===== src/rtl/grant_ctrl_if.sv =====
// -----------------------------------------------------------------------------
// grant_ctrl_if
//   Bundle of the client-facing and arbiter-facing signals of grant_ctrl.
//
//   Parameter:
//     N          number of requesting clients
//
//   Signals:
//     req        client level requests, bit i = client i
//     done       client i pulses for one cycle to end its transfer
//     arb_req    requests presented to the combinational arbiter
//     arb_gnt    one-hot (or zero) grant returned by the arbiter
//     gnt        registered one-hot grant to clients
//     gnt_idx    registered binary index of the granted client
//     gnt_valid  high while a grant is held
//     timeout    one-cycle pulse on a forced (hold-limit) release
//     proto_err  one-cycle pulse when arb_gnt was illegal
//
//   Modports:
//     slave      the grant controller itself
//     master     the environment (clients plus arbiter) around it
// -----------------------------------------------------------------------------
interface grant_ctrl_if #(
  parameter int N = 8
);
  localparam int IDX_W = $clog2(N);

  logic [N-1:0]     req;
  logic [N-1:0]     done;
  logic [N-1:0]     arb_req;
  logic [N-1:0]     arb_gnt;
  logic [N-1:0]     gnt;
  logic [IDX_W-1:0] gnt_idx;
  logic             gnt_valid;
  logic             timeout;
  logic             proto_err;

  modport slave (
    input  req, done, arb_gnt,
    output arb_req, gnt, gnt_idx, gnt_valid, timeout, proto_err
  );

  modport master (
    output req, done, arb_gnt,
    input  arb_req, gnt, gnt_idx, gnt_valid, timeout, proto_err
  );
endinterface


===== src/rtl/grant_ctrl.sv =====
// -----------------------------------------------------------------------------
// grant_ctrl
//   Sequential wrapper around an external combinational fixed-priority arbiter
//   (LSB = highest priority). In IDLE it forwards pending requests to the
//   arbiter, captures a legal one-hot grant, holds it registered for the
//   client's multi-cycle transfer and releases it on done, request drop or
//   hold timeout. Every release is followed by one dead RELEASE cycle.
//
//   Parameters:
//     N          number of requesting clients (>= 2)
//     MAX_HOLD   maximum grant length in cycles before forced release (>= 2)
//
//   Ports:
//     clk        system clock, rising edge
//     rst_n      asynchronous active-low reset
//     bus        grant_ctrl_if.slave (req, done, arb_gnt in;
//                arb_req, gnt, gnt_idx, gnt_valid, timeout, proto_err out)
//
//   Optional feature (macro GRANT_CTRL_FAIR_EN):
//     Defined   : the client released most recently is masked out of arb_req
//                 while any other client is requesting, so back-to-back
//                 requests alternate instead of the lowest index winning.
//     Undefined : arb_req = req in IDLE, pure fixed priority.
//
//   All outputs except arb_req are registered; there is no combinational path
//   from req/done to gnt.
// -----------------------------------------------------------------------------
module grant_ctrl #(
  parameter int N        = 8,
  parameter int MAX_HOLD = 16
) (
  input logic        clk,
  input logic        rst_n,
  grant_ctrl_if.slave bus
);

  localparam int                IDX_W     = $clog2(N);
  localparam int                CNT_W     = $clog2(MAX_HOLD);
  localparam logic [CNT_W-1:0]  CNT_LIMIT = CNT_W'(MAX_HOLD - 1);
  localparam logic [N-1:0]      LSB_ONE   = N'(1);

  typedef enum logic [1:0] {
    IDLE,
    GRANT,
    RELEASE
  } state_t;

  state_t           state_q, state_d;
  logic [N-1:0]     gnt_q, gnt_d;
  logic [IDX_W-1:0] idx_q, idx_d;
  logic             valid_q, valid_d;
  logic             timeout_q, timeout_d;
  logic             proto_err_q, proto_err_d;
  logic [CNT_W-1:0] cnt_q, cnt_d;

  // Requests the arbiter sees while IDLE; also the reference for legality.
  logic [N-1:0]     req_eff;

`ifdef GRANT_CTRL_FAIR_EN
  logic [N-1:0] last_served_q, last_served_d;
  logic [N-1:0] req_masked;

  // Fall back to the unmasked requests when only the last-served client is
  // asking, otherwise it would never be granted again.
  always_comb begin
    req_masked = bus.req & ~last_served_q;
    req_eff    = (req_masked != '0) ? req_masked : bus.req;
  end
`else
  assign req_eff = bus.req;
`endif

  assign bus.arb_req = (state_q == IDLE) ? req_eff : '0;

  // Legal grant: exactly one bit set, and that bit was actually requested.
  logic arb_onehot;
  logic arb_legal;

  assign arb_onehot = (bus.arb_gnt != '0) &&
                      ((bus.arb_gnt & (bus.arb_gnt - LSB_ONE)) == '0);
  assign arb_legal  = arb_onehot && ((bus.arb_gnt & ~req_eff) == '0);

  function automatic logic [IDX_W-1:0] encode(input logic [N-1:0] onehot);
    encode = '0;
    for (int i = 0; i < N; i++) begin
      if (onehot[i]) encode = IDX_W'(i);
    end
  endfunction

  // Only the granted client's done/req matter while a grant is held.
  logic done_sel;
  logic req_sel;
  logic at_limit;

  assign done_sel = bus.done[idx_q];
  assign req_sel  = bus.req[idx_q];
  assign at_limit = (cnt_q == CNT_LIMIT);

  // NOTE: every signal written here gets its default first, so no path
  // through the case statement leaves one unassigned and infers a latch.
  always_comb begin
    state_d       = state_q;
    gnt_d         = gnt_q;
    idx_d         = idx_q;
    valid_d       = valid_q;
    timeout_d     = 1'b0;
    proto_err_d   = 1'b0;
    cnt_d         = cnt_q;
`ifdef GRANT_CTRL_FAIR_EN
    last_served_d = last_served_q;
`endif

    case (state_q)
      IDLE: begin
        cnt_d = '0;
        if (bus.arb_gnt != '0) begin
          if (arb_legal) begin
            gnt_d   = bus.arb_gnt;
            idx_d   = encode(bus.arb_gnt);
            valid_d = 1'b1;
            state_d = GRANT;
          end else begin
            proto_err_d = 1'b1;
          end
        end
      end

      GRANT: begin
        // Saturating: the limit forces a release before a wrap could occur.
        cnt_d = at_limit ? cnt_q : cnt_q + CNT_W'(1);
        if (done_sel || !req_sel || at_limit) begin
          state_d   = RELEASE;
          gnt_d     = '0;
          valid_d   = 1'b0;
          // A done arriving on the limit cycle is a normal completion.
          timeout_d = at_limit && !done_sel;
`ifdef GRANT_CTRL_FAIR_EN
          last_served_d = gnt_q;
`endif
        end
      end

      RELEASE: begin
        state_d = IDLE;
      end

      default: begin
        state_d = IDLE;
        gnt_d   = '0;
        valid_d = 1'b0;
      end
    endcase
  end

  // NOTE: state registers use non-blocking assignments so every flop samples
  // the pre-edge values regardless of statement order.
  always_ff @(posedge clk or negedge rst_n) begin
    if (!rst_n) begin
      state_q     <= IDLE;
      gnt_q       <= '0;
      idx_q       <= '0;
      valid_q     <= 1'b0;
      timeout_q   <= 1'b0;
      proto_err_q <= 1'b0;
      cnt_q       <= '0;
    end else begin
      state_q     <= state_d;
      gnt_q       <= gnt_d;
      idx_q       <= idx_d;
      valid_q     <= valid_d;
      timeout_q   <= timeout_d;
      proto_err_q <= proto_err_d;
      cnt_q       <= cnt_d;
    end
  end

`ifdef GRANT_CTRL_FAIR_EN
  always_ff @(posedge clk or negedge rst_n) begin
    if (!rst_n) last_served_q <= '0;
    else        last_served_q <= last_served_d;
  end
`endif

  assign bus.gnt       = gnt_q;
  assign bus.gnt_idx   = idx_q;
  assign bus.gnt_valid = valid_q;
  assign bus.timeout   = timeout_q;
  assign bus.proto_err = proto_err_q;

endmodule

===== src/flat_wrapper.sv =====
// flat-port wrapper written by rule: the top's interface ports become plain ports
module grant_ctrl_flat 
#(
  parameter int N        = 8,
  parameter int MAX_HOLD = 16
)
  (clk, rst_n, bus_req, bus_done, bus_arb_gnt, bus_arb_req, bus_gnt, bus_gnt_idx, bus_gnt_valid, bus_timeout, bus_proto_err);
  grant_ctrl_if #(.N(N)) bus_i ();
  input logic clk;
  input logic rst_n;
  input wire logic [$bits(bus_i.req)-1:0] bus_req;
  input wire logic [$bits(bus_i.done)-1:0] bus_done;
  input wire logic [$bits(bus_i.arb_gnt)-1:0] bus_arb_gnt;
  output wire logic [$bits(bus_i.arb_req)-1:0] bus_arb_req;
  output wire logic [$bits(bus_i.gnt)-1:0] bus_gnt;
  output wire logic [$bits(bus_i.gnt_idx)-1:0] bus_gnt_idx;
  output wire logic [$bits(bus_i.gnt_valid)-1:0] bus_gnt_valid;
  output wire logic [$bits(bus_i.timeout)-1:0] bus_timeout;
  output wire logic [$bits(bus_i.proto_err)-1:0] bus_proto_err;
  assign bus_i.req = bus_req;
  assign bus_i.done = bus_done;
  assign bus_i.arb_gnt = bus_arb_gnt;
  assign bus_arb_req = bus_i.arb_req;
  assign bus_gnt = bus_i.gnt;
  assign bus_gnt_idx = bus_i.gnt_idx;
  assign bus_gnt_valid = bus_i.gnt_valid;
  assign bus_timeout = bus_i.timeout;
  assign bus_proto_err = bus_i.proto_err;
  grant_ctrl #(.N(N), .MAX_HOLD(MAX_HOLD)) u_core (.clk(clk), .rst_n(rst_n), .bus(bus_i));
endmodule

===== config.mk =====
export PLATFORM = ihp-sg13g2
export DESIGN_NAME = grant_ctrl_flat
export DESIGN_NICKNAME = d
export VERILOG_FILES = /design/src/rtl/grant_ctrl_if.sv /design/src/rtl/grant_ctrl.sv /design/src/flat_wrapper.sv
export SDC_FILE = /design/constraint.sdc
export NUM_CORES = 1
export LEC_CHECK = 0
export ABC_AREA = 1
export BUFFER_PORTS_ARGS = -buffer_cell sg13g2_buf_4
export CORE_MARGIN = 25
export CORE_UTILIZATION = 34
export CTS_CLUSTER_SIZE = 8
export DETAILED_ROUTE_END_ITERATION = 16
export HOLD_SLACK_MARGIN = 0.06
export SLEW_MARGIN = 0
export SYNTH_ARGS = -nofsm -noshare
export SYNTH_HDL_FRONTEND = slang
export SYNTH_SLANG_ARGS = --single-unit
export TNS_END_PERCENT = 30

===== constraint.sdc =====
create_clock -name clk -period 2.15 [get_ports clk]
set_clock_uncertainty 0.15 [all_clocks]
set_input_delay 0.5375 -clock clk [delete_from_list [all_inputs] [get_ports clk]]
set_output_delay 0.5375 -clock clk [all_outputs]
set_load 0.005 [all_outputs]

===== ihp-sg13g2_excerpts/config.mk =====
# Excerpt of ihp-sg13g2/config.mk
# A value set with ?= is a default, which the design's own settings replace.
export DONT_USE_CELLS += \
sg13g2_lgcp_1 \
sg13g2_sighold \
sg13g2_slgcp_1 \
sg13g2_dfrbp_2
export IO_PLACER_V ?= Metal2
export IO_PLACER_H ?= Metal3
export CORE_MARGIN ?= 17.5
export PLACE_DENSITY ?= 0.65
export MIN_ROUTING_LAYER    ?= Metal2
export MAX_ROUTING_LAYER    ?= Metal5

===== ihp-sg13g2_excerpts/tech.lef =====
# Excerpt of ihp-sg13g2/lef/sg13g2_tech.lef
LAYER Metal2
  TYPE ROUTING ;
  DIRECTION VERTICAL ;
  PITCH 0.48 ;
  WIDTH 0.20 ;
END Metal2
LAYER Metal3
  TYPE ROUTING ;
  DIRECTION HORIZONTAL ;
  PITCH 0.42 ;
  WIDTH 0.20 ;
END Metal3
LAYER Metal4
  TYPE ROUTING ;
  DIRECTION VERTICAL ;
  PITCH 0.48 ;
  WIDTH 0.20 ;
END Metal4
LAYER Metal5
  TYPE ROUTING ;
  DIRECTION HORIZONTAL ;
  PITCH 0.42 ;
  WIDTH 0.20 ;
END Metal5
# Excerpt of ihp-sg13g2/lef/sg13g2_stdcell.lef
SITE CoreSite
  CLASS CORE ;
  SIZE 0.48 BY 3.78 ;
END CoreSite

===== ihp-sg13g2_excerpts/setRC.tcl =====
# Excerpt of ihp-sg13g2/setRC.tcl
# Resistance in kohm and capacitance in pF, per um of wire. Final timing uses extracted values instead.
set_layer_rc -layer Metal2 -resistance 2.53519E-03 -capacitance 1.69121E-04
set_layer_rc -layer Metal3 -resistance 1.54329E-03 -capacitance 1.82832E-04
set_layer_rc -layer Metal4 -resistance 6.31424E-04 -capacitance 1.66454E-04
set_layer_rc -layer Metal5 -resistance 6.84051E-04 -capacitance 8.57431E-05
set_wire_rc -signal -resistance 2.07259E-03 -capacitance 1.73072E-04
set_wire_rc -clock -resistance 2.48603E-03 -capacitance 1.44812E-04

===== ihp-sg13g2_excerpts/cells.lib =====
/* Parts of the Liberty data used for synthesis and timing (excerpt, values as in the source).
   Cells: for some kinds of gate, the type with the most total area after synthesis of the first
   run. Some cells of the worst setup path after synthesis of the first run are included. Delay
   tables are given for some arcs of that path, cut to the rows and columns near its slews and
   loads. The other tables are samples, cut to their first index points. Other cells, attributes and
   tables are omitted. */
/* ihp-sg13g2/lib/sg13g2_stdcell_typ_1p20V_25C.lib */
library (sg13g2_stdcell_typ_1p20V_25C) {
  delay_model : table_lookup;
  capacitive_load_unit (1,pf);
  leakage_power_unit : "1pW";
  time_unit : "1ns";
  voltage_unit : "1V";
  nom_temperature : 25;
  nom_voltage : 1.2;
  operating_conditions (sg13g2_stdcell_typ_1p20V_25C) {
    process : 1;
    temperature : 25;
    voltage : 1.2;
  }
  power_lut_template (POWER_7x7ds1) {
    variable_1 : input_transition_time;
    variable_2 : total_output_net_capacitance;
  }
  lu_table_template (TIMING_DELAY_7x7ds1) {
    variable_1 : input_net_transition;
    variable_2 : total_output_net_capacitance;
  }
  power_lut_template (passive_POWER_7x1ds1) {
    variable_1 : input_transition_time;
  }
  cell (sg13g2_a21oi_1) {
    area : 9.072;
    cell_leakage_power : 114.477;
    pin (Y) {
      direction : "output";
      function : "!((A1*A2)+B1)";
      max_capacitance : 0.3;
      timing () {
        related_pin : "A1";
        timing_sense : negative_unate;
        timing_type : combinational;
        cell_rise (TIMING_DELAY_7x7ds1) {
          index_1 ("0.0186, 0.0966");
          index_2 ("0.001, 0.0234, 0.039");
          values ( \
            "0.0469102, 0.178703, 0.268736", \
            "0.0726478, 0.211162, 0.301619" \
          );
        }
      }
    }
    pin (A1) {
      direction : "input";
      capacitance : 0.00301392;
    }
    pin (A2) {
      direction : "input";
      capacitance : 0.00304949;
    }
    pin (B1) {
      direction : "input";
      capacitance : 0.00287829;
    }
  }
  cell (sg13g2_buf_4) {
    area : 14.5152;
    pin (X) {
      direction : "output";
      function : "A";
      max_capacitance : 1.2;
      timing () {
        related_pin : "A";
        timing_sense : positive_unate;
        timing_type : combinational;
        cell_fall (TIMING_DELAY_7x7ds1) {
          index_1 ("0.0186, 0.0966, 0.174");
          index_2 ("0.001, 0.0936, 0.156");
          values ( \
            "0.0624446, 0.126646, 0.162059", \
            "0.0998451, 0.165055, 0.200625", \
            "0.124525, 0.191821, 0.227359" \
          );
        }
      }
    }
    pin (A) {
      direction : "input";
      capacitance : 0.00370215;
    }
  }
  cell (sg13g2_dfrbpq_1) {
    area : 48.9888;
    cell_leakage_power : 510.516;
    pin (Q) {
      direction : "output";
      function : "IQ";
      max_capacitance : 0.3;
    }
    pin (CLK) {
      direction : "input";
      capacitance : 0.00276968;
      internal_power () {
        rise_power (passive_POWER_7x1ds1) {
          index_1 ("0.0186, 0.0966, 0.174");
          values ( \
            "0.0110468, 0.0106605, 0.0106869" \
          );
        }
      }
    }
    pin (D) {
      direction : "input";
      capacitance : 0.00141962;
    }
    pin (RESET_B) {
      direction : "input";
      capacitance : 0.00508666;
    }
    ff (IQ,IQN) {
      clear : "RESET_B'";
      clocked_on : "CLK";
      next_state : "D";
    }
  }
  cell (sg13g2_inv_1) {
    area : 5.4432;
    cell_leakage_power : 63.0032;
    pin (Y) {
      direction : "output";
      function : "!(A)";
      max_capacitance : 0.3;
    }
    pin (A) {
      direction : "input";
      capacitance : 0.00286745;
    }
  }
  cell (sg13g2_nand2_1) {
    area : 7.2576;
    cell_leakage_power : 81.2456;
    pin (Y) {
      direction : "output";
      function : "!(A*B)";
      max_capacitance : 0.3;
      timing () {
        related_pin : "A";
        timing_sense : negative_unate;
        timing_type : combinational;
        cell_fall (TIMING_DELAY_7x7ds1) {
          index_1 ("0.0186, 0.0966");
          index_2 ("0.001, 0.0234");
          values ( \
            "0.0301493, 0.124142", \
            "0.0529312, 0.165599" \
          );
        }
      }
      internal_power () {
        related_pin : "B";
        rise_power (POWER_7x7ds1) {
          index_1 ("0.0186, 0.0966");
          index_2 ("0.001, 0.0234");
          values ( \
            "0.00191815, 0.00206323", \
            "0.00176814, 0.00192937" \
          );
        }
      }
    }
    pin (A) {
      direction : "input";
      capacitance : 0.00288593;
    }
    pin (B) {
      direction : "input";
      capacitance : 0.00297812;
    }
  }
  cell (sg13g2_nand2_2) {
    area : 10.8864;
    pin (Y) {
      direction : "output";
      function : "!(A*B)";
      max_capacitance : 0.6;
      timing () {
        related_pin : "A";
        timing_sense : negative_unate;
        timing_type : combinational;
        cell_fall (TIMING_DELAY_7x7ds1) {
          index_1 ("0.0186, 0.0966");
          index_2 ("0.001, 0.0468, 0.078");
          values ( \
            "0.027759, 0.128487, 0.194985", \
            "0.0486642, 0.169885, 0.237191" \
          );
        }
      }
    }
    pin (A) {
      direction : "input";
      capacitance : 0.00559162;
    }
    pin (B) {
      direction : "input";
      capacitance : 0.00571313;
    }
  }
  cell (sg13g2_nand3_1) {
    area : 9.072;
    pin (Y) {
      direction : "output";
      function : "!(A*B*C)";
      max_capacitance : 0.3;
      timing () {
        related_pin : "A";
        timing_sense : negative_unate;
        timing_type : combinational;
        cell_fall (TIMING_DELAY_7x7ds1) {
          index_1 ("0.0186, 0.0966");
          index_2 ("0.001, 0.0234, 0.039");
          values ( \
            "0.0439296, 0.180243, 0.273306", \
            "0.0694206, 0.217081, 0.310674" \
          );
        }
      }
    }
    pin (A) {
      direction : "input";
      capacitance : 0.00287977;
    }
    pin (B) {
      direction : "input";
      capacitance : 0.00300949;
    }
    pin (C) {
      direction : "input";
      capacitance : 0.00297917;
    }
  }
  cell (sg13g2_nor2_1) {
    area : 7.2576;
    cell_leakage_power : 82.9235;
    pin (Y) {
      direction : "output";
      function : "!(A+B)";
      max_capacitance : 0.3;
    }
    pin (A) {
      direction : "input";
      capacitance : 0.00304068;
    }
    pin (B) {
      direction : "input";
      capacitance : 0.00291906;
    }
  }
  cell (sg13g2_nor2_2) {
    area : 10.8864;
    pin (Y) {
      direction : "output";
      function : "!(A+B)";
      max_capacitance : 0.3;
      timing () {
        related_pin : "B";
        timing_sense : negative_unate;
        timing_type : combinational;
        cell_rise (TIMING_DELAY_7x7ds1) {
          index_1 ("0.0186, 0.0966");
          index_2 ("0.001, 0.0234");
          values ( \
            "0.0310609, 0.0993172", \
            "0.0515849, 0.133242" \
          );
        }
      }
    }
    pin (A) {
      direction : "input";
      capacitance : 0.00580332;
    }
    pin (B) {
      direction : "input";
      capacitance : 0.00560432;
    }
  }
}

# [After elaboration in Yosys (flattened, before gate mapping)]
# Index checks and enable logic that the tools add are counted.
[totals] regBits=20 inputBits=26 out_inout_bits=22 word_cells=68
[classes] n_addsub=2 n_lt_le_gt_ge=1 n_eq_ne=7 n_mux=31 bitwise=4 reduce_logical=16
[ops] operator="$mux W8" n=4
[ops] operator="$pmux W8 S3" n=1
[ops] operator="$and A8 B8 Y8" n=2
[ops] operator="$logic_not A8 Y1" n=2
[ops] operator="$mux W3" n=4
[ops] operator="$mux W1" n=11
[ops] operator="$mux W2" n=5
[ops] operator="$not A8 Y8" n=1
[ops] operator="$pmux W4 S2" n=1
[ops] operator="$reduce_bool A8 Y1" n=1
[ops] operator="$sub A8 B1 Y8 const B" n=1
[ops] operator="$bmux W1 S3" n=2
[ops] operator="$reduce_and A3 Y1" n=2
[ops] operator="$add A4 B1 Y4 const B" n=1
[ops] operator="$eq A4 B4 Y1 const B" n=1
[ops] operator="$lt A3 B4 Y1 const B" n=1
[ops] operator="$mux W4" n=1
[ops] operator="$ne A2 B1 Y1 const B" n=2
[ops] operator="$ne A2 B2 Y1 const B" n=2
[ops] operator="$pmux W2 S2" n=1
[ops] operator="$reduce_and A4 Y1" n=1
[ops] operator="$logic_and A1 B1 Y1" n=3
[ops] operator="$pmux W1 S3" n=1
[ops] operator="$eq A2 B1 Y1 const B" n=1
[ops] operator="other kinds (7)" n=9

# [Depth between registers and ports, before layout]
# Gate-level depths: netlist of the first run.
[depth] word_depth=8 ltp_mapped=12 ltp_nobuf=11

# [Least setup slack after synthesis of the first run]
# OpenSTA, ideal clock, no wires.
[synth_timing] path_kind="in2reg" start="in bus_arb_gnt[1]" end="reg u_core.gnt_q[3], in the netlist u_core.bus.gnt[3]" setup_time_ns=0.120 arrival_ns=1.237 required_ns=1.880 slack_ns=0.644 path_stages=11 path_buffers=1 path_cell_list="nor2_2 -> nand2_1 -> a21oi_1 -> nand2_1 -> nor2_2 -> nand2_2 -> nand2_2 -> nand3_1 -> buf_4 -> nand2_1 -> nand2_1"
[synth_between] elab_chain_cells=7 word_cells_on_any_way=11 classes_between="1 x add/sub; 2 x eq/ne; 2 x bitwise; 6 x reduce/logical"
[synth_lines] element="start, declared" line_no="flat_wrapper.sv:13" rtl="input wire logic [$bits(bus_i.arb_gnt)-1:0] bus_arb_gnt;"
[synth_lines] element="$sub A8 B1 Y8" line_no="grant_ctrl.sv:80" rtl="((bus.arb_gnt & (bus.arb_gnt - LSB_ONE)) == '0);"
[synth_lines] element="$and A8 B8 Y8" line_no="grant_ctrl.sv:80"
[synth_lines] element="$logic_not A8 Y1" line_no="grant_ctrl.sv:80"
[synth_lines] element="$logic_and A1 B1 Y1" line_no="grant_ctrl.sv:79" rtl="assign arb_onehot = (bus.arb_gnt != '0) &&"
[synth_lines] element="$logic_and A1 B1 Y1" line_no="grant_ctrl.sv:81" rtl="assign arb_legal = arb_onehot && ((bus.arb_gnt & ~req_eff) == '0);"
[synth_lines] element="$ne A2 B1 Y1 (no source line)"
[synth_lines] element="$reduce_and A4 Y1 (no source line) (*)"
[synth_lines] element="end signal, assigned" line_no="grant_ctrl.sv:168" rtl="gnt_q <= gnt_d;"
[synth_lines] element="end, declared" line_no="grant_ctrl.sv:49" rtl="logic [N-1:0] gnt_q, gnt_d;"
# Every way passes the cells marked *; elsewhere a longest branch is shown, timed or not.
# A chain may end at the register's enable or synchronous reset.

# [Worst setup path after layout of the first run]
[layout_timing] start="reg u_core.state_q[1]" end="out bus_arb_req[3]"
[layout_between] elab_chain_cells=2
[layout_lines] element="start, declared" line_no="grant_ctrl.sv:48" rtl="state_t state_q, state_d;"
[layout_lines] element="start signal, assigned" line_no="grant_ctrl.sv:167" rtl="state_q <= state_d;"
[layout_lines] element="$logic_not A2 Y1" line_no="grant_ctrl.sv:73" rtl="assign bus.arb_req = (state_q == IDLE) ? req_eff : '0;"
[layout_lines] element="$mux W8" line_no="grant_ctrl.sv:73"
[layout_lines] element="end, declared" line_no="flat_wrapper.sv:14" rtl="output wire logic [$bits(bus_i.arb_req)-1:0] bus_arb_req;"
# No other way between the ends.

# [The excerpt's cells in the synthesized netlist of the first run]
[synth_cell_usage] cell="dfrbpq_1" n=20 area_um2=979.8
[synth_cell_usage] cell="nand2_1" n=44 area_um2=319.3
[synth_cell_usage] cell="nor2_1" n=28 area_um2=203.2
[synth_cell_usage] cell="inv_1" n=24 area_um2=130.6
[synth_cell_usage] cell="a21oi_1" n=13 area_um2=117.9
[synth_cell_usage] cell="nand3_1" n=9 area_um2=81.6
[synth_cell_usage] cell="nor2_2" n=7 area_um2=76.2
[synth_cell_usage] cell="nand2_2" n=5 area_um2=54.4
[synth_cell_usage] cell="buf_4" n=1 area_um2=14.5
[synth_cell_usage] cell="other types (12)" n=34 area_um2=350.1
[synth_cell_usage] cell="total" n=185 area_um2=2327.8

# [Slew, load and delay along the worst setup path after synthesis of the first run]
# OpenSTA, ideal clock, no wires.
[synth_launch] path_kind="in2reg" input_arrival_ns=0.5375
[synth_arcs] cell="nor2_2" pins="A->Y" edges="fall->rise" in_slew_ns=0.0000 output_load_pF=0.0180 cell_delay_ns=0.0833 t_out_ns=0.6208
[synth_arcs] cell="nand2_1" pins="A->Y" edges="rise->fall" in_slew_ns=0.0898 output_load_pF=0.0030 cell_delay_ns=0.0611 t_out_ns=0.6819
[synth_arcs] cell="a21oi_1" pins="A1->Y" edges="fall->rise" in_slew_ns=0.0433 output_load_pF=0.0031 cell_delay_ns=0.0676 t_out_ns=0.7494
[synth_arcs] cell="nand2_1" pins="B->Y" edges="rise->fall" in_slew_ns=0.0534 output_load_pF=0.0055 cell_delay_ns=0.0657 t_out_ns=0.8151
[synth_arcs] cell="nor2_2" pins="B->Y" edges="fall->rise" in_slew_ns=0.0476 output_load_pF=0.0057 cell_delay_ns=0.0540 t_out_ns=0.8691
[synth_arcs] cell="nand2_2" pins="A->Y" edges="rise->fall" in_slew_ns=0.0466 output_load_pF=0.0110 cell_delay_ns=0.0588 t_out_ns=0.9279
[synth_arcs] cell="nand2_2" pins="A->Y" edges="fall->rise" in_slew_ns=0.0492 output_load_pF=0.0204 cell_delay_ns=0.0598 t_out_ns=0.9877
[synth_arcs] cell="nand3_1" pins="A->Y" edges="rise->fall" in_slew_ns=0.0597 output_load_pF=0.0036 cell_delay_ns=0.0735 t_out_ns=1.0612
[synth_arcs] cell="buf_4" pins="A->X" edges="fall->fall" in_slew_ns=0.0710 output_load_pF=0.0282 cell_delay_ns=0.1067 t_out_ns=1.1679
[synth_arcs] cell="nand2_1" pins="A->Y" edges="fall->rise" in_slew_ns=0.0377 output_load_pF=0.0029 cell_delay_ns=0.0338 t_out_ns=1.2018
[synth_arcs] cell="nand2_1" pins="A->Y" edges="rise->fall" in_slew_ns=0.0284 output_load_pF=0.0014 cell_delay_ns=0.0349 t_out_ns=1.2366
[synth_capture] arrival_ns=1.2366 required_ns=1.8804 slack_ns=0.6438

==> reports/qor.txt, run 1 <==
Critical path cell sequence: nor2_1 -> inv_1 -> buf_1 -> nor2_1 -> buf_4
Slew headroom: 89.3%
Antenna violations before repair: 0
Int Power: 739 uW
Pin count of the biggest net entering global routing: 9
F_max: 0.595 GHz
Final WL: 5230 um
Num CTS Buffers: 5
Worst path required time: 1460 ps
Drt drc: 0
Post-synth cell types: 21
Worst Setup SP: u_core.state_q[1]
Cell count after placement: 237
Final setup TNS: 0 ps
Max Cap Viol: 0
Resized cells post-CTS: 0
# Post-CTS Setup Buffers: 0
Sw Ratio: 18.5%
Actual slew at the worst max-slew pin: 269 ps
Finished Layout Cells: 242
Die Span Y: 133 um
Clock transition at the registers of the reported paths: 40 ps
CP dominant cell by count: nor2_1
Crit-path max cell delay: 210 ps
Syn avg cell area: 12.6 um2
Status: completed
Total track usage: 4.19%
Static Leak: 227 nW
Tmin final: 1680 ps
Synth Cell Area: 2330 um2
Clock share of power: 17.8%
Critical Path End Type: output pin
First-pass GRT wire length: 8170 um
Initial Util: 35.7%
Max-fanout violation count: 0
Final period util: 78.2%
TritonCTS clock tree: done
Metal2 Routed Length: 2680 um
Pins Over Slew Limit: 0
Fin nets: 270
Combinational Power Share: 19.1%
DR pass1 iterations: 4
Synth Net Count: 211
P_sw: 168 uW
Hold-fix buffers, CTS: 0
Clock sink count: 20
Setup ws final: 469 ps
Worst Hold Depth: 2
HPWL after detailed placement: 4510 um
Die width: 133 um
First DRT Iteration DRCs: 51
Peak supply drop: 0.00531 V
Worst reg2reg setup slack: 550 ps
Worst skew pair latency: 180 ps
Final setup viols: 0
Syn. warnings: 1
Core Footprint: 6520 um2
RSZ-0062 raised after global routing: false
CP Launch Type: register
Post-synth top area cell: dfrbpq_1
#FFs+latches synth: 20
Remaining Overflow, GRT: 0
Layout area overhead: 33.0%
Sequential area share after synthesis: 42.1%
Most common cell after layout, fill and taps aside: buf_4
Critical R2R Launch: u_core.bus.gnt_idx[0]
Root buffer cell: buf_4
R2R depth: 12
Slowest CP cell: dfrbpq_1
Top cell type's share of synthesized area: 42.1%
Ant diodes: 0
WL Metal4: 60 um
Worst setup endpoint: bus_arb_req[3]
GPL Wtd Cong: 0.539
Htree depth: 2
Cells after synthesis: 185
Post-Place Setup Slack: 271 ps
Max clock buf depth: 2
WHS: 139 ps
Vias in the first global route: 1300
Ranking of synthesized cells by area: dfrbpq_1 (42%), nand2_1 (14%), nor2_1 (8.7%), inv_1 (5.6%), a21oi_1 (5.1%)
Filler cells: 424
Wirelength per Cell: 21.6 um
Top Ports: 48
Worst endpoint data arrival time: 990 ps
Reg power frac: 63.2%
Hold Vio Cnt, Final: 0
Metal3 wire length: 2490 um
Share of layout cells above drive strength 1: 27.3%
Row cnt: 21
PwrDens: 293 nW/um2
Via density: 5.17
Highest-count cells in the layout ignoring fill and taps: buf_4 (52), nand2_1 (44), nor2_1 (28), inv_1 (24), dfrbpq_1 (20)
Critical path type: reg -> out
Via count: 1252
Tap cells: 0
Worst R2R End: u_core.bus.gnt[4]
Worst min path class: reg -> reg
Detail Route Antenna Nets: 0
# port buffers: 47
Die area: 17600 um2
Worst-path fanout max: 6
## worst max-delay path: cells and delay by family, from the launching register on
family / cells / cell delay, ps
buf+inv: 3 / 380
simple gates: 2 / 220
flops: 1 / 210
## worst min path at each step
stage / from / to / slack, ps
floorplan: u_core.cnt_q[2] / u_core.cnt_q[2] / 110
detailed placement: u_core.bus.gnt[0] / u_core.bus.gnt[0] / 130
CTS: u_core.cnt_q[2] / u_core.cnt_q[2] / 140
finish: u_core.bus.gnt[0] / u_core.bus.gnt[0] / 140
global placement: u_core.cnt_q[2] / u_core.cnt_q[2] / 130
global route: u_core.bus.gnt[2] / u_core.bus.gnt[2] / 160
## through the flow
stage,util (%),cell area [um2],total power [mW]
2_1_floorplan,-,2330,0.647
3_3_place_gp,46.4,3020,0.757
3_5_place_dp,46.4,3020,0.757
4_1_cts,47.5,3100,0.916
5_1_grt,47.5,3100,0.949
6_report,47.5,3100,0.908
## cells in the mapped netlist, drive strengths merged
library cell and count:
a21oi 14, a22oi 3, and2 1, and3 1, buf 3, dfrbpq 20, inv 25, nand2 49
nand2b 5, nand3 9, nand3b 2, nand4 5, nor2 35, nor2b 7, o21ai 6
## registers in the layout, summed over array words and instances, names as in the netlist
signal                cells
u_core.bus.gnt            8
u_core.cnt_q              4
u_core.bus.gnt_idx        3
u_core.state_q            2
u_core.bus.gnt_valid      1
u_core.bus.proto_err      1
u_core.bus.timeout        1
## cell families (layout without fill, tap and decap cells)
group,Yosys count,in the layout,synth area share (%)
AO/OA/AOI/OAI,23,23,9.43
buffers and inverters,28,85,7.87
flip-flops,20,20,42.1
AND/OR/NAND/NOR,114,114,40.6
## layout make-up
cell class | instances | area [um2] | area share, %
flip-flops and latches | 20 | 980 | 31.7
repair buffers | 55 | 740 | 23.9
clock buffers | 5 | 72.6 | 2.34
inverters | 25 | 138 | 4.45
multi-input cells | 137 | 1160 | 37.6
## power groups by stage
stage	Sequential, mW	Combinational (mW)	Clock, mW
3_5_place_dp	0.579	0.178	0
4_1_cts	0.574	0.178	0.164
5_1_grt	0.577	0.195	0.176
2_1_floorplan	0.577	0.0700	0
3_3_place_gp	0.580	0.177	0
6_report	0.573	0.173	0.161
## layer usage
metal   global-route usage [%]  share of wire, %  up-vias
Metal4                       0               1.1        0
Metal1                       -                 -      716
Metal5                       0                 0        -
Metal2                    9.84                51      522
Metal3                    7.19                48       14
Note: power is estimated with default switching activity, not from simulation.
==> inputs of run 2 (changes only) <==
Clock period 2.15 ns to 1.5 ns, I/O delays scaled along.
==> run 2 against run 1 <==
Effect of this change: cell area rose by 3.5%; flip-flop and latch count did not move; clock power is 49% higher; die area unchanged; cell count is 3.3% higher; critical path type unchanged; largest power group unchanged; highest routed layer unchanged.
==> reports/qor.txt, run 2 (synthesis results as in run 1) <==
Status: completed
CP Launch Type: register
P_sw: 250 uW (+48%)
Sw Ratio: 19.0% (+0.43 points)
Finished Core Util: 49.2% (+1.7 points)
Hold Vio Cnt, Final: 0 (unchanged)
DR pass1 iterations: 4 (unchanged)
Final period util: 92.5%
Pin count of the biggest net entering global routing: 9 (unchanged)
# port buffers: 47 (unchanged)
Most common cell after layout, fill and taps aside: buf_4
Layout area overhead: 37.6%
Clock share of power: 18.2% (+0.4 points)
Top Ports: 48 (unchanged)
Clock transition at the registers of the reported paths: 40 ps (about the same)
Clock sink count: 20 (unchanged)
Power, Total: 1.32 mW (+45%)
Die width: 133 um (unchanged)
HPWL after detailed placement: 4640 um (+2.9%)
Detail Route Antenna Nets: 0 (unchanged)
Max reg flops: 8 (unchanged)
RSZ-0062 raised after global routing: false
Reg area: 980 um2 (unchanged)
Worst skew pair latency: 190 ps (about the same)
Combinational Power Share: 19.1% (about the same)
Worst-path fanout max: 6 (unchanged)
Row cnt: 21 (unchanged)
Highest-count cells in the layout ignoring fill and taps: buf_4 (54), nand2_1 (44), nor2_1 (28), inv_1 (24), dfrbpq_1 (20)
WHS: 140 ps (+1.18 ps)
Via density: 5.17 (-0.11%)
Critical Path End Type: output pin
# Post-CTS Setup Buffers: 0 (unchanged)
Remaining Overflow, GRT: 0 (unchanged)
First-pass GRT wire length: 8540 um (+4.5%)
Max-fanout violation count: 0 (unchanged)
Finished Layout Cells: 250 (+3.3%)
Worst path required time: 970 ps (-490 ps)
GPL Wtd Cong: 0.534 (-0.98%)
Pins Over Slew Limit: 0 (unchanged)
First DRT Iteration DRCs: 40 (-22%)
Tmin final: 1390 ps
Worst endpoint data arrival time: 860 ps (-130 ps)
Max Cap Viol: 0 (unchanged)
Reg power frac: 62.7% (-0.5 points)
TritonCTS clock tree: done
Area of the multi-input gates: 1160 um2 (unchanged)
Initial Util: 35.7% (unchanged)
Max clock buf depth: 2 (unchanged)
Worst min path class: reg -> reg
Actual slew at the worst max-slew pin: 209 ps (-59.7 ps)
Filler cells: 411 (-3.1%)
Core Footprint: 6520 um2 (unchanged)
Vias in the first global route: 1435 (+10%)
Static Leak: 224 nW (-1.2%)
Final WL: 5330 um (+1.8%)
Htree depth: 2 (unchanged)
F_max: 0.721 GHz
Die Span Y: 133 um (unchanged)
Peak supply drop: 0.00341 V (-36%)
Die area: 17600 um2 (unchanged)
Total track usage: 4.31% (+0.13 points)
Slew headroom: 91.7% (+2.4 points)
Via count: 1292 (+3.2%)
PwrDens: 410 nW/um2 (+40%)
Tap cells: 0 (unchanged)
Hold-fix buffers, CTS: 0 (unchanged)
Fin nets: 278 (+3.0%)
Final setup TNS: 0 ps (unchanged)
Final setup viols: 0 (unchanged)
Wirelength per Cell: 21.3 um (-1.5%)
Critical path type: reg -> out
Resized cells post-CTS: 0 (unchanged)
Cell count after placement: 245 (+3.4%)
Share of layout cells above drive strength 1: 28.8% (+1.5 points)
Num CTS Buffers: 5 (unchanged)
Ant diodes: 0 (unchanged)
Int Power: 1.07 mW (+44%)
Root buffer cell: buf_4
Drt drc: 0 (unchanged)
Antenna violations before repair: 0 (unchanged)
run 2: changes by cell type in the layout (fill, tap and decap cells not counted), sizes merged:
| cell | delta |
|---|---|
| buf | +8 |
run 2: critical path, cell delays in order, from the launching register on:
cell	delay (ps)
dfrbpq_1	200
nor2_1	90
inv_1	100
buf_4	110
nor2_1	70
buf_4	100
run 2: final timing paths:
kind / slack [ps] / endpoint / startpoint / cells past startpoint
max in group asynchronous: 680 / u_core.cnt_q[2] / rst_n / 2
min in group asynchronous: 240 / u_core.bus.gnt[0] / rst_n / 1
max reg2reg: 150 / u_core.bus.gnt[3] / u_core.bus.gnt_idx[2] / 9
min: 140 / u_core.cnt_q[2] / u_core.cnt_q[2] / 2
max: 110 / bus_arb_req[0] / u_core.state_q[0] / 5
min reg2reg: 140 / u_core.cnt_q[2] / u_core.cnt_q[2] / 2
run 2: metrics by stage:
stage	cell area [um2]	worst slack [ps]
finish	3200	113
global route	3200	2.45
CTS	3200	97.5
detailed placement	3130	-19.0
global placement	3130	5.61
floorplan	2330	156
run 2: layout make-up:
type                            count  area share (%)
Multi-Input combinational cell    137            36.4
Inverter                           25            4.30
Sequential cell                    20            30.6
Clock buffer                        5            2.27
Timing Repair Buffer               63            26.5
run 2: power by group through the flow:
stage	clock network, mW	logic (mW)	registers (mW)
final	0.240	0.251	0.824
after global placement	0	0.256	0.834
after global routing	0.267	0.283	0.831
after detailed placement	0	0.258	0.833
after floorplan	0	0.100	0.827
after CTS	0.247	0.258	0.826
run 2: per-layer routing:
| metal | part of all wire [%] | track usage (%) | wire length [um] | up-vias |
|---|---|---|---|---|
| Metal1 | - | - | - | 734 |
| Metal2 | 51 | 9.82 | 2730 | 548 |
| Metal3 | 48 | 7.65 | 2550 | 10 |
| Metal4 | 0.79 | 0 | 42 | 0 |
| Metal5 | 0 | 0 | 0 | - |
==> inputs of run 3 (changes only) <==
Settings changed: CORE_MARGIN 25 to default.
==> run 3 against run 2 <==
Effect of this change: core utilization fell by 0.31 points; global-route usage increased by 0.80 points; first-iteration DRC count grew 18%; non-clock buffer count is the same; cell area down 0.62%; sequential share of layout area is 0.19 points higher; clock power hardly changed; largest cell class unchanged.
==> reports/qor.txt, run 3 (synthesis results as in run 1) <==
Status: completed
Final setup viols: 0 (unchanged)
Vias in the first global route: 1360 (-5.2%)
Worst endpoint data arrival time: 830 ps (-30 ps)
Design Area, Final: 3180 um2 (-0.62%)
Worst min path class: reg -> reg
F_max: 0.737 GHz (+2.2%)
Peak supply drop: 0.00672 V (+97%)
# Post-CTS Setup Buffers: 0 (unchanged)
Highest-count cells in the layout ignoring fill and taps: buf_4 (53), nand2_1 (44), nor2_1 (28), inv_1 (23), dfrbpq_1 (20)
Die width: 118 um (-11%)
Fin nets: 278 (unchanged)
Final period util: 90.5% (-2.0 points)
Die Span Y: 118 um (-11%)
First DRT Iteration DRCs: 47 (+18%)
Final WL: 4980 um (-6.4%)
Max Cap Viol: 0 (unchanged)
TritonCTS clock tree: done
Final setup TNS: 0 ps (unchanged)
Critical path type: reg -> out
PwrDens: 413 nW/um2 (+0.56%)
DR pass1 iterations: 4 (unchanged)
HPWL after detailed placement: 4250 um (-8.4%)
Antenna violations before repair: 0 (unchanged)
Layout area overhead: 36.8%
RSZ-0062 raised after global routing: false
GPL Wtd Cong: 0.541 (+1.4%)
Critical Path End Type: output pin
Max-fanout violation count: 0 (unchanged)
Tmin final: 1360 ps (-30.2 ps)
WHS: 141 ps (+0.918 ps)
Worst path required time: 970 ps (about the same)
Worst Setup SP: u_core.state_q[1]
Tap cells: 0 (unchanged)
Via count: 1310 (+1.4%)
Static Leak: 224 nW (about the same)
Setup ws final: 143 ps (+30.2 ps)
CP Launch Type: register
Core Footprint: 6520 um2 (unchanged)
Placed Area: 3110 um2 (-0.70%)
R2R depth: 9 (unchanged)
Critical R2R Launch: u_core.bus.gnt_idx[2]
Max reg flops: 8 (unchanged)
Worst skew pair latency: 190 ps (about the same)
Post-Place Setup Slack: -32.2 ps (-13.2 ps)
Via density: 5.24 (+1.4%)
Ant diodes: 0 (unchanged)
Detail Route Antenna Nets: 0 (unchanged)
Pins Over Slew Limit: 0 (unchanged)
Resized cells post-CTS: 0 (unchanged)
Root buffer cell: buf_4
Top Ports: 48 (unchanged)
Most common cell after layout, fill and taps aside: buf_4
Die area: 13900 um2 (-21%)
Worst-path fanout max: 6 (unchanged)
Num CTS Buffers: 5 (unchanged)
Wirelength per Cell: 19.9 um (-6.4%)
Drt drc: 0 (unchanged)
Htree depth: 2 (unchanged)
First-pass GRT wire length: 7980 um (-6.5%)
Share of layout cells above drive strength 1: 28.8% (unchanged)
Total track usage: 5.11% (+0.80 points)
Hold path start: u_core.bus.gnt[3]
Initial Util: 35.7% (unchanged)
Pin count of the biggest net entering global routing: 9 (unchanged)
Remaining Overflow, GRT: 0 (unchanged)
Slew headroom: 91.5% (-0.16 points)
Row cnt: 21 (unchanged)
Actual slew at the worst max-slew pin: 213 ps (+3.94 ps)
Hold-fix buffers, CTS: 0 (unchanged)
Clock transition at the registers of the reported paths: 40 ps (about the same)
Max clock buf depth: 2 (unchanged)
Worst Hold Depth: 2 (unchanged)
Clock sink count: 20 (unchanged)
# port buffers: 47 (unchanged)
Hold Vio Cnt, Final: 0 (unchanged)
-- run 3: layer usage --
layer	global-route usage [%]	wire length (um)	share of wire [%]
Metal2	12.3	2530	51
Metal3	8.59	2330	47
Metal4	0	105	2.1
Metal5	0	18	0.36
-- run 3: layout make-up --
cell class	instances	area [um2]
clock buffer	5	72.6
fill	410	3330
timing repair buffer	63	827
multi-input combinational	137	1160
sequential	20	980
inverter	25	140
-- run 3: worst paths after layout --
| kind | to | slack (ps) |
|---|---|---|
| min in group asynchronous | u_core.bus.gnt[1] | 240 |
| worst min register to register | u_core.bus.gnt[3] | 140 |
| worst min-delay path | u_core.bus.gnt[3] | 140 |
| worst max-delay path | bus_arb_req[2] | 140 |
| max in group asynchronous | u_core.bus.proto_err | 680 |
| worst max register to register | u_core.bus.gnt[2] | 160 |
-- run 3: worst max-delay path, cell delays in order (launching register included) --
cell and delay (ps):
dfrbpq_1 210, nor2_1 100, inv_2 70, buf_4 100, nor2_1 60, buf_4 100
-- run 3: stage by stage --
| step | power (mW) | utilization, % | instances |
|---|---|---|---|
| final | 1.31 | 48.9 | 250 |
| after global routing | 1.37 | 48.9 | 250 |
| after CTS | 1.33 | 48.8 | 250 |
| after detailed placement | 1.09 | 47.7 | 245 |
| after global placement | 1.09 | 47.7 | 245 |
| after floorplan | 0.927 | - | 185 |
-- run 3: power by group --
group | internal [mW] | switching, mW
registers | 0.795 | 0.0281
clock network | 0.123 | 0.118
logic | 0.148 | 0.103
